--- config.mk ---
export PLATFORM = ihp-sg13g2
export DESIGN_NAME = encoder_8_to_3_sequential
export DESIGN_NICKNAME = d
export VERILOG_FILES = /design/src/rtl/encoder_pkg.sv /design/src/rtl/priority_encoder_8_to_3.sv /design/src/rtl/encoder_8_to_3_sequential.sv
export SDC_FILE = /design/constraint.sdc
export NUM_CORES = 1
export LEC_CHECK = 0
export BUFFER_PORTS_ARGS = -buffer_cell sg13g2_buf_2
export CORE_AREA = 18 18 81 84
export CTS_CLUSTER_DIAMETER = 100
export DETAILED_ROUTE_END_ITERATION = 8
export DIE_AREA = 0 0 99 102
export GPL_TIMING_DRIVEN = 1
export PLACE_DENSITY_LB_ADDON = 0.12
export RECOVER_POWER = 25
export SETUP_SLACK_MARGIN = 0.3
export SYNTH_ARGS = -nofsm -noshare
export SYNTH_HDL_FRONTEND = slang
export SYNTH_SLANG_ARGS = --single-unit
--- constraint.sdc ---
create_clock -name clk -period 3.1 [get_ports clk]
set_clock_uncertainty 0.15 [all_clocks]
set_input_delay 0.62 -clock clk [delete_from_list [all_inputs] [get_ports clk]]
set_output_delay 0.62 -clock clk [all_outputs]
set_load 0.02 [all_outputs]
--- src/rtl/encoder_pkg.sv ---
// Shared definitions for the sequential 8-to-3 encoder: widths, FSM states and helpers.
package encoder_pkg;

  localparam int LINES  = 8;
  localparam int CODE_W = 3;

  typedef enum logic {
    IDLE = 1'b0,
    EMIT = 1'b1
  } state_t;

  // True when exactly one bit of v is set.
  function automatic logic popcount_is_one(input logic [LINES-1:0] v);
    return (v != '0) && ((v & (v - LINES'(1))) == '0);
  endfunction

endpackage

--- src/rtl/priority_encoder_8_to_3.sv ---
// Combinational priority encoder: index of the highest (or lowest) set line.
module priority_encoder_8_to_3
  import encoder_pkg::*;
#(
  parameter bit HIGH_FIRST = 1'b1
) (
  input  logic [LINES-1:0]  pend,
  output logic [CODE_W-1:0] index,
  output logic              any_set
);

  // Scan so that the winning bit is the last one assigned.
  always_comb begin
    // NOTE: every output gets a default before the loop; a path that leaves a
    // combinational output unassigned would infer a latch.
    index   = '0;
    any_set = (pend != '0);
    if (HIGH_FIRST) begin
      for (int i = 0; i < LINES; i++) begin
        if (pend[i]) index = CODE_W'(i);
      end
    end else begin
      for (int i = LINES - 1; i >= 0; i--) begin
        if (pend[i]) index = CODE_W'(i);
      end
    end
  end

endmodule

--- src/rtl/encoder_8_to_3_sequential.sv ---
// Sequential 8-to-3 encoder: accepts a line vector, then emits one beat per set
// line in priority order, or a single "none" beat for an all-zero vector.
module encoder_8_to_3_sequential
  import encoder_pkg::*;
#(
  parameter bit HIGH_FIRST = 1'b1
) (
  input  logic              clk,
  input  logic              rst_n,
  input  logic [LINES-1:0]  in_lines,
  input  logic              in_valid,
  output logic              in_ready,
  output logic [CODE_W-1:0] out_code,
  output logic              out_valid,
  input  logic              out_ready,
  output logic              out_last,
  output logic              out_none
);

  state_t             state_q, state_d;
  logic [LINES-1:0]   pend_q, pend_d;
  logic               zero_q, zero_d;
  logic [CODE_W-1:0]  index;
  logic               any_set;
  logic               emit;

  priority_encoder_8_to_3 #(
    .HIGH_FIRST (HIGH_FIRST)
  ) u_prio (
    .pend    (pend_q),
    .index   (index),
    .any_set (any_set)
  );

  // Outputs derive from registered state only, so a stalled beat stays put.
  assign emit      = (state_q == EMIT);
  assign in_ready  = !emit;
  assign out_valid = emit;
  assign out_none  = emit && zero_q;
  assign out_last  = emit && (zero_q || popcount_is_one(pend_q));
  assign out_code  = (emit && any_set) ? index : '0;

  // Next-state logic: accept in IDLE, retire one line per transferred beat in EMIT.
  always_comb begin
    state_d = state_q;
    pend_d  = pend_q;
    zero_d  = zero_q;
    case (state_q)
      IDLE: begin
        if (in_valid) begin
          pend_d  = in_lines;
          zero_d  = (in_lines == '0);
          state_d = EMIT;
        end
      end
      EMIT: begin
        if (out_ready) begin
          if (out_last) begin
            pend_d  = '0;
            zero_d  = 1'b0;
            state_d = IDLE;
          end else begin
            pend_d = pend_q & ~(LINES'(1) << index);
          end
        end
      end
      default: state_d = IDLE;
    endcase
  end

  // State registers; reset drops any vector in flight.
  always_ff @(posedge clk or negedge rst_n) begin
    // NOTE: registers use non-blocking assignments so every flop samples the
    // pre-edge values; blocking here would create order-dependent simulation.
    if (!rst_n) begin
      state_q <= IDLE;
      pend_q  <= '0;
      zero_q  <= 1'b0;
    end else begin
      state_q <= state_d;
      pend_q  <= pend_d;
      zero_q  <= zero_d;
    end
  end

endmodule
==> flow_summary.ini, run 1 <==
[outcome]
outcome = complete, no violations

[worst_setup_path]
critPathCaptureType = output port
start_kind = flip-flop
path_class = flip-flop to output port
rr_startpoint = pend_q[7]
ff2ff_setup_slack_ns = 1.84
r2r-end = pend_q[4]
worst_r2r_path_depth = 5
required_ns = 2.33
cp.arrival_ns = 1.11
critPathMaxFanout = 6

[power]
power.switching_w = 0.000254
cellPowerDensity_nw_per_um2 = 486
intPower_w = 0.000382
combPwrFrac = 0.456
p_leak_nw = 171
total_power_w = 0.000636
power.share.clock = 0.075
peakVddDrop_v = 0.00219
pwr-share-seq = 0.468
switching_share = 0.399

[clock_tree]
cts_hold_buf = 0
post_cts_resized = 0
cts_max_level = 1
cts_buffers = 3
cts_sinks = 10
cts_root_buf = buf_2
clkLatencyLatePin_ns = 0.17
cts_tree = done
clkTransAtPathRegs_ns = 0.07
post-cts-setup-buffer-count = 0
clk_path_buf_depth = 2

[layout]
final_cell_area_um2 = 1310
stdcell_count = 98
num-nets-final = 112
layout-drive-gt1-share = 0.276
fillers = 282
area_delta_synth_final_pct = 18.2
antennaDiodeCount = 0

[place]
dp.cells = 95
numPortBuffers = 18
hpwl_um = 2060
gp_routability_congestion = 0.489
postPlaceCellArea_um2 = 1280

[global_routing]
grt_overflow = 0
grt_max_degree = 9
grt_pass1_vias = 676
grt_pass1_wl_um = 4080
antenna_found_initial = 0
track_usage = 0.0375

[route]
dr_wl_metal3_um = 1160
first_pass_iters = 4
avgRoutedWirePerCell_um = 26.2
drcViolationCount = 0
drt_iter0_drc = 56
drt-total-wl_um = 2570
vias = 600
dr.max_layer_used = Metal4
ant_nets = 0
wl_metal2_um = 1370
wl_metal4_um = 31
vias_per_cell = 6.12

[timing]
tightest_slew_ns = 0.212
timing.fmax_ghz = 0.532
hold_violations = 0
setup_tns_ns = 0
fin_crit_sh = 0.606
setup_viol = 0
max_slew_margin = 0.916
fin_crit_ns = 1.88
final_max_slew_viol_count = 0
rsz0062_at_grt = false
drv_fanout = 0

[flow_run]
maxCapViolations = 0

[synthesis]
syn_avg_cell_area_um2 = 14.8
ys_types = 21
yosys.area.top_type_share = 0.443
netlist_area_um2 = 1110
postSynthCellCount = 75
synth_area_leaders = dfrbpq_1 (44%), a22oi_1 (9.8%), o21ai_1 (9.0%), inv_1 (5.9%), a21oi_1 (4.1%)
yosysSeqAreaShare = 0.443
synth_seq_cells = 10
synth_top_cell_by_area = dfrbpq_1
yosysWarnings = 1
syn_nets = 87

[floorplan]
core-area_um2 = 4010
die-area_um2 = 10100
rows = 17
die_h_um = 102
initial_core_util = 0.276
die_w_um = 99
io_pins = 19
num_tap_cells = 0

[min_path]
hp-start = pend_q[1]
holdPathStages = 2
hold-path-endpoint = pend_q[1]
min_path_type = flip-flop to flip-flop
## registers in the layout, indices dropped and copies added, names as in the netlist
register	count
pend_q	8
out_valid	1
zero_q	1
## critical path: stages (launching register included)
cell and delay (ns):
dfrbpq_1 0.25, nor4_2 0.22, o21ai_1 0.11, a221oi_1 0.14
o21ai_1 0.09, inv_1 0.04, buf_2 0.10
## per-stage QoR
stage	util	setup WS (ns)	hold slack, ns
final	0.326	1.22	0.223
after global routing	0.326	1.10	0.250
after CTS	0.327	1.21	0.227
after detailed placement	0.320	1.43	0.206
after global placement	0.320	1.42	0.196
after floorplan	-	1.58	0.163
## kinds of logic (layout without fill, tap and decap cells)
group	Yosys count	after routing	synth area share
flops	10	10	0.443
xor+xnor	1	1	0.0131
compound gates	30	30	0.278
simple gates	21	21	0.198
buf+inv	13	36	0.0672
## synthesized netlist by cell type, drive strengths merged
cell     n
a21o     2
a21oi    6
a221oi   1
a22oi   10
and2     1
buf      1
dfrbpq  10
inv     12
nand2    5
nand2b   3
nor2     6
nor2b    1
nor3     1
nor4     3
o21ai   11
or4      1
xnor2    1
## power by group through the flow
stage               clock [W]  sequential (W)  combinational (W)
floorplan                   0        0.000288           0.000200
global placement            0        0.000298           0.000294
detailed placement          0        0.000301           0.000288
CTS                 0.0000504        0.000297           0.000292
global route        0.0000545        0.000303           0.000324
finish              0.0000479        0.000298           0.000290
## layout by cell type (no fill, tap or decap)
master	Yosys	layout
nand2b_2	1	1
nor2_1	3	3
a21oi_1	5	5
o21ai_1	11	11
a22oi_1	10	10
xnor2_1	1	1
or4_1	1	1
a221oi_1	1	1
nand2b_1	2	2
nor2_2	3	3
buf_1	0	4
dfrbpq_1	10	10
a21oi_2	1	1
nand2_1	5	5
a21o_1	2	2
nor4_2	2	2
inv_1	12	12
buf_2	1	20
nor3_1	1	1
and2_1	1	1
nor2b_1	1	1
nor4_1	1	1
## worst max path at each step
| stage | slack, ns | from | endpoint | depth (start not counted) |
|---|---|---|---|---|
| after floorplan | 1.58 | pend_q[7] | out_last | 5 |
| after global placement | 1.42 | pend_q[6] | out_last | 6 |
| after detailed placement | 1.43 | pend_q[6] | out_last | 6 |
| after CTS | 1.21 | pend_q[6] | out_last | 6 |
| after global routing | 1.10 | pend_q[7] | out_last | 6 |
| final | 1.22 | pend_q[7] | out_last | 6 |
## per-layer routing
layer   vias to the layer above  GRT usage
Metal4                        0          0
Metal1                      319          -
Metal5                        -          0
Metal3                        6     0.0576
Metal2                      275     0.0964
## area by class of cell
class                           instances  area (µm²)  area share
Multi-Input combinational cell         52         543       0.415
Timing Repair Buffer                   21         183       0.140
Inverter                               12        65.3      0.0499
Clock buffer                            3        27.2      0.0208
Sequential cell                        10         490       0.374
Note: power is estimated with default switching activity, not from simulation.
==> inputs of run 2 (changes only) <==
==> constraint.sdc (replaced) <==
create_clock -name clk -period 1.6 [get_ports clk]
set_clock_uncertainty 0.15 [all_clocks]
set_input_delay 0.32 -clock clk [delete_from_list [all_inputs] [get_ports clk]]
set_output_delay 0.32 -clock clk [all_outputs]
set_load 0.02 [all_outputs]
==> flow_summary.ini, run 2 (synthesis results as in run 1) <==
[route]
ant_nets = 0
first_pass_iters = 4
drt_iter0_drc = 30
vias_per_cell = 5.82
drcViolationCount = 0
drt-total-wl_um = 2560
vias = 669
avgRoutedWirePerCell_um = 22.3

[worst_setup_path]
path_class = flip-flop to output port
cp_num_buf_inv = 2
start_kind = flip-flop
critical-path-top-delay-family = compound AO/OA/AOI/OAI gates
cp_num_cells = 6
cp.arrival_ns = 1.00
cpMostUsedCell = o21ai_1
critPathCaptureType = output port
max_stage_delay_ns = 0.22
worst_r2r_path_depth = 9
critPathMaxFanout = 4
crit_path_top_delay_cell = dfrbpq_2
required_ns = 1.13
path_cells = nor4_2, o21ai_1, a221oi_1, o21ai_1, inv_1, buf_2

[place]
gp_routability_congestion = 0.507
numPortBuffers = 18
pre_cts_ws_ns = 0.228
hpwl_um = 1940
dp.cells = 96

[power]
intPower_w = 0.000860
power.switching_w = 0.000515
combPwrFrac = 0.518
cellPowerDensity_nw_per_um2 = 935
power.share.clock = 0.065
total_power_w = 0.00137
peakVddDrop_v = 0.00470
switching_share = 0.375
p_leak_nw = 160
pwr-share-seq = 0.417

[floorplan]
initial_core_util = 0.276
die-area_um2 = 10100
num_tap_cells = 0
core-area_um2 = 4010
io_pins = 19
die_h_um = 102
rows = 17
die_w_um = 99

[timing]
setup_tns_ns = 0
setup_ws_ns = 0.132
tightest_slew_ns = 0.167
rsz0062_at_grt = true
final_max_slew_viol_count = 0
whs_ns = 0.202
fin_crit_sh = 0.918
drv_fanout = 0
setup_viol = 0
fin_crit_ns = 1.47
hold_violations = 0
timing.fmax_ghz = 0.681
max_slew_margin = 0.933

[layout]
area_delta_synth_final_pct = 32.8
layout-drive-gt1-share = 0.339
final_common_cell = buf_2
final_cell_mix = buf_2 (21), buf_1 (19), inv_1 (11), o21ai_1 (11), a22oi_1 (10)
num-nets-final = 129
fillers = 295
stdcell_count = 115
top_register = pend_q
antennaDiodeCount = 0
largest_register_ffs = 8

[min_path]
holdPathStages = 2
min_path_type = flip-flop to flip-flop

[clock_tree]
cts_tree = done
cts_hold_buf = 0
clk_path_buf_depth = 2
clkLatencyLatePin_ns = 0.16
cts_buffers = 3
clkTransAtPathRegs_ns = 0.06
cts_root_buf = buf_2
cts_sinks = 10
cts_max_level = 1

[flow_run]
maxCapViolations = 0

[global_routing]
grt_max_degree = 9
antenna_found_initial = 0
grt_pass1_wl_um = 4110
grt_overflow = 0
track_usage = 0.0373
grt_pass1_vias = 685

[outcome]
outcome = complete, no violations
## run 2: worst min-delay path, delay by kind of cell (launching register included)
kind / cells / cell delay [ns]
AOI/OAI and AO/OA: 2 / 0.12
DFF: 1 / 0.20
## run 2: power groups by stage
stage	clock network [W]	logic, W	registers, W
2_1_floorplan	0	0.000387	0.000559
3_3_place_gp	0	0.000571	0.000577
3_5_place_dp	0	0.000556	0.000576
4_1_cts	0.0000906	0.000649	0.000570
5_1_grt	0.000101	0.000790	0.000583
6_report	0.0000890	0.000712	0.000573
## run 2: final timing paths
kind | to | slack (ns) | start
hold / removal | pend_q[0] | 0.20 | pend_q[0]
setup / recovery | out_last | 0.13 | pend_q[2]
setup reg to reg | pend_q[1] | 0.42 | pend_q[6]
max in group asynchronous | pend_q[2] | 0.79 | rst_n
hold reg to reg | pend_q[0] | 0.20 | pend_q[0]
min in group asynchronous | pend_q[7] | 0.29 | rst_n
## run 2: what timing repair did
action | in CTS | in global routing
pin swaps | 6 | 4
setup endpoints to repair | 3 | 4
gates resized for setup | 7 | 6
setup buffers | 13 | 3
## run 2: final cells by class
type                    instances  area, µm²  share of cell area
inverters                      12       67.1              0.0457
clock buffers                   3       27.2              0.0185
multi-input cells              52        546               0.372
repair buffers                 38        325               0.221
flip-flops and latches         10        504               0.343
## run 2: per-layer routing
metal | up-vias | part of all wire | wire [µm] | GRT usage
Metal2 | 302 | 0.54 | 1390 | 0.0978
Metal1 | 354 | - | - | -
Metal4 | 0 | 0.026 | 66 | 0
Metal5 | - | 0 | 0 | 0
Metal3 | 13 | 0.43 | 1110 | 0.0557
## run 2: metrics by stage
| stage | util | area [µm²] |
|---|---|---|
| after global routing | 0.367 | 1470 |
| after CTS | 0.355 | 1420 |
| after global placement | 0.322 | 1290 |
| after floorplan | - | 1110 |
| final | 0.367 | 1470 |
| after detailed placement | 0.322 | 1290 |
==> inputs of run 3 (changes only) <==
--- a/config.mk
+++ b/config.mk
@@ -5,9 +5,9 @@
 export SDC_FILE = /design/constraint.sdc
 export NUM_CORES = 1
 export LEC_CHECK = 0
+export ABC_AREA = 1
 export BUFFER_PORTS_ARGS = -buffer_cell sg13g2_buf_2
 export CORE_AREA = 18 18 81 84
-export CTS_CLUSTER_DIAMETER = 100
 export DETAILED_ROUTE_END_ITERATION = 8
 export DIE_AREA = 0 0 99 102
 export GPL_TIMING_DRIVEN = 1
==> constraint.sdc (replaced) <==
create_clock -name clk -period 1.3 [get_ports clk]
set_clock_uncertainty 0.15 [all_clocks]
set_input_delay 0.26 -clock clk [delete_from_list [all_inputs] [get_ports clk]]
set_output_delay 0.26 -clock clk [all_outputs]
set_load 0.02 [all_outputs]
==> flow_summary.ini, run 3 <==
[synthesis]
synth_seq_cells = 10
synthSimpleGateAreaFrac = 0.446
synthXorXnorAreaFrac = 0
synth_comb_area_leader = simple AND/OR/NAND/NOR gates
synth.most_common_cell = nand2_1
yosys.area.top_type_share = 0.391
yosysSeqAreaShare = 0.391
yosysWarnings = 1
syn_nets = 115
synth_top_cell_by_area = dfrbpq_1
ys_types = 18
synth_compound_area_frac = 0.0926
ys_top_cells_by_count = nand2_1 (35), inv_1 (15), dfrbpq_1 (10)
syn_avg_cell_area_um2 = 12.2
ys.flop_type = dfrbpq_1
netlist_area_um2 = 1250
postSynthCellCount = 103
synth_area_leaders = dfrbpq_1 (39%), nand2_1 (20%), inv_1 (6.5%), nand2_2 (6.1%), nor2_2 (6.1%)
yosys-mux-area-fraction = 0

[clock_tree]
cts_root_buf = buf_2
clk_path_buf_depth = 2
cts_tree = done
clkLatencyLatePin_ns = 0.16
cts_sinks = 10
cts_buffers = 3
clkTransAtPathRegs_ns = 0.06
cts_max_level = 1

[layout]
area_delta_synth_final_pct = 52.7
utilization = 0.477
num-nets-final = 172
fillers = 254
top_register = pend_q
regArea_um2 = 504
final_cell_area_um2 = 1910
multi_input_area_um2 = 744
largest_register_ffs = 8
final_common_cell = buf_1
layout-drive-gt1-share = 0.447
final_cell_mix = buf_1 (32), nand2_1 (23), nand2_2 (19)
antennaDiodeCount = 0

[power]
power.switching_w = 0.000844
p_leak_nw = 143
cellPowerDensity_nw_per_um2 = 1140
combPwrFrac = 0.652
pwr-share-seq = 0.293
peakVddDrop_v = 0.00966
switching_share = 0.387
power.share.clock = 0.055
intPower_w = 0.00134

[floorplan]
die-area_um2 = 10100
die_w_um = 99
die_h_um = 102
initial_core_util = 0.313
rows = 17
core-area_um2 = 4010
io_pins = 19
num_tap_cells = 0

[worst_setup_path]
start_kind = flip-flop
path_cells = nor2_2, inv_2, nand2_1, nand2_2, nor2_2, nand2_2, nand2_2, buf_8
r2r-end = out_valid
max_stage_delay_ns = 0.22
cp_num_buf_inv = 2
path_class = flip-flop to output port
critPathCaptureType = output port
required_ns = 0.89
crit_path_top_delay_cell = dfrbpq_2
critPathMaxFanout = 4
cpMostUsedCell = nand2_2
endpoint = out_last
ff2ff_setup_slack_ns = -0.01
cp_num_cells = 8
worst_r2r_path_depth = 13
crit_start = pend_q[7]
critical-path-top-delay-family = simple AND/OR/NAND/NOR gates
rr_startpoint = pend_q[7]
cp.arrival_ns = 0.91

[route]
drt-total-wl_um = 3160
first_pass_iters = 4
vias_per_cell = 5.33
ant_nets = 0
drt_iter0_drc = 61
avgRoutedWirePerCell_um = 19.8
drcViolationCount = 0
vias = 848

[place]
numPortBuffers = 18
postPlaceCellArea_um2 = 1450
pre_cts_ws_ns = 0.103
gp_routability_congestion = 0.499
hpwl_um = 2170

[global_routing]
grt_max_degree = 9
antenna_found_initial = 0
track_usage = 0.0439
grt_overflow = 0
grt_pass1_vias = 819
grt_pass1_wl_um = 4820

[timing]
setup_ws_ns = -0.0244
tightest_slew_ns = 0.250
timing.fmax_ghz = 0.755
max_slew_margin = 0.900
drv_fanout = 0
hold_violations = 0
final_max_slew_viol_count = 0
whs_ns = 0.105
rsz0062_at_grt = true
fin_crit_sh = 1.02
setup_viol = 3
fin_crit_ns = 1.32

[outcome]
violations = setup timing
outcome = complete, but fails checks

[min_path]
min_path_type = primary input to flip-flop

[flow_run]
maxCapViolations = 0
==> run 3: logic make-up after synthesis <==
group | count (synthesis)
DFF | 10
and+or+nand+nor | 65
AOI/OAI and AO/OA | 12
buffers and inverters | 16
==> run 3: worst min path at each step <==
| stage | start | end | slack, ns | depth (start not counted) |
|---|---|---|---|---|
| floorplan | zero_q | zero_q | 0.12 | 2 |
| global placement | zero_q | zero_q | 0.16 | 2 |
| detailed placement | zero_q | zero_q | 0.15 | 2 |
| CTS | out_ready | out_valid | 0.1 | 2 |
| global route | out_ready | out_valid | 0.1 | 2 |
| finish | out_ready | out_valid | 0.10 | 2 |
==> run 3: layout make-up <==
type	instances	area share
Clock buffer	4	0.0180
Inverter	16	0.0521
Multi-Input combinational cell	77	0.389
Sequential cell	10	0.264
Timing Repair Buffer	52	0.278
==> run 3: worst reg2reg max path, stage delays in order, from the launching register on <==
cell and delay, ns:
dfrbpq_2 0.22, nor2_2 0.10, inv_2 0.07, nand2_1 0.06, nand2_2 0.06, nor2_2 0.06
nand2_2 0.06, nand2_2 0.05, buf_1 0.07, buf_1 0.06, buf_1 0.06, buf_1 0.06
buf_1 0.06, a22oi_1 0.05
==> run 3: power by group through the flow <==
stage                     clock network, W  logic [W]  registers, W
after global routing              0.000138    0.00154      0.000646
after global placement                   0   0.000811      0.000646
after CTS                         0.000126    0.00127      0.000635
after detailed placement                 0   0.000816      0.000645
final                             0.000121    0.00142      0.000639
after floorplan                          0   0.000576      0.000635
==> run 3: metal layers <==
layer,global-route usage,up-vias,wire length [µm]
Metal5,0,-,1
Metal2,0.122,377,1720
Metal4,0,2,165
Metal3,0.0598,30,1270
Metal1,-,439,-
==> run 3: what timing repair did <==
| action | in CTS | in global routing |
|---|---|---|
| resized for setup | 22 | 14 |
| hold buffers | 0 | 0 |
| setup buffers | 27 | 5 |
| pin swaps | 9 | 6 |
| setup endpoints to repair | 15 | 16 |
| endpoints found under the hold margin | 0 | 0 |
==> run 3: through the flow <==
step / instances / total power, W / setup TNS [ns]
floorplan: 103 / 0.00121 / 0
global placement: 123 / 0.00146 / 0
detailed placement: 123 / 0.00146 / 0
CTS: 154 / 0.00203 / -0.00370
global route: 159 / 0.00232 / -0.680
finish: 159 / 0.00218 / -0.0395
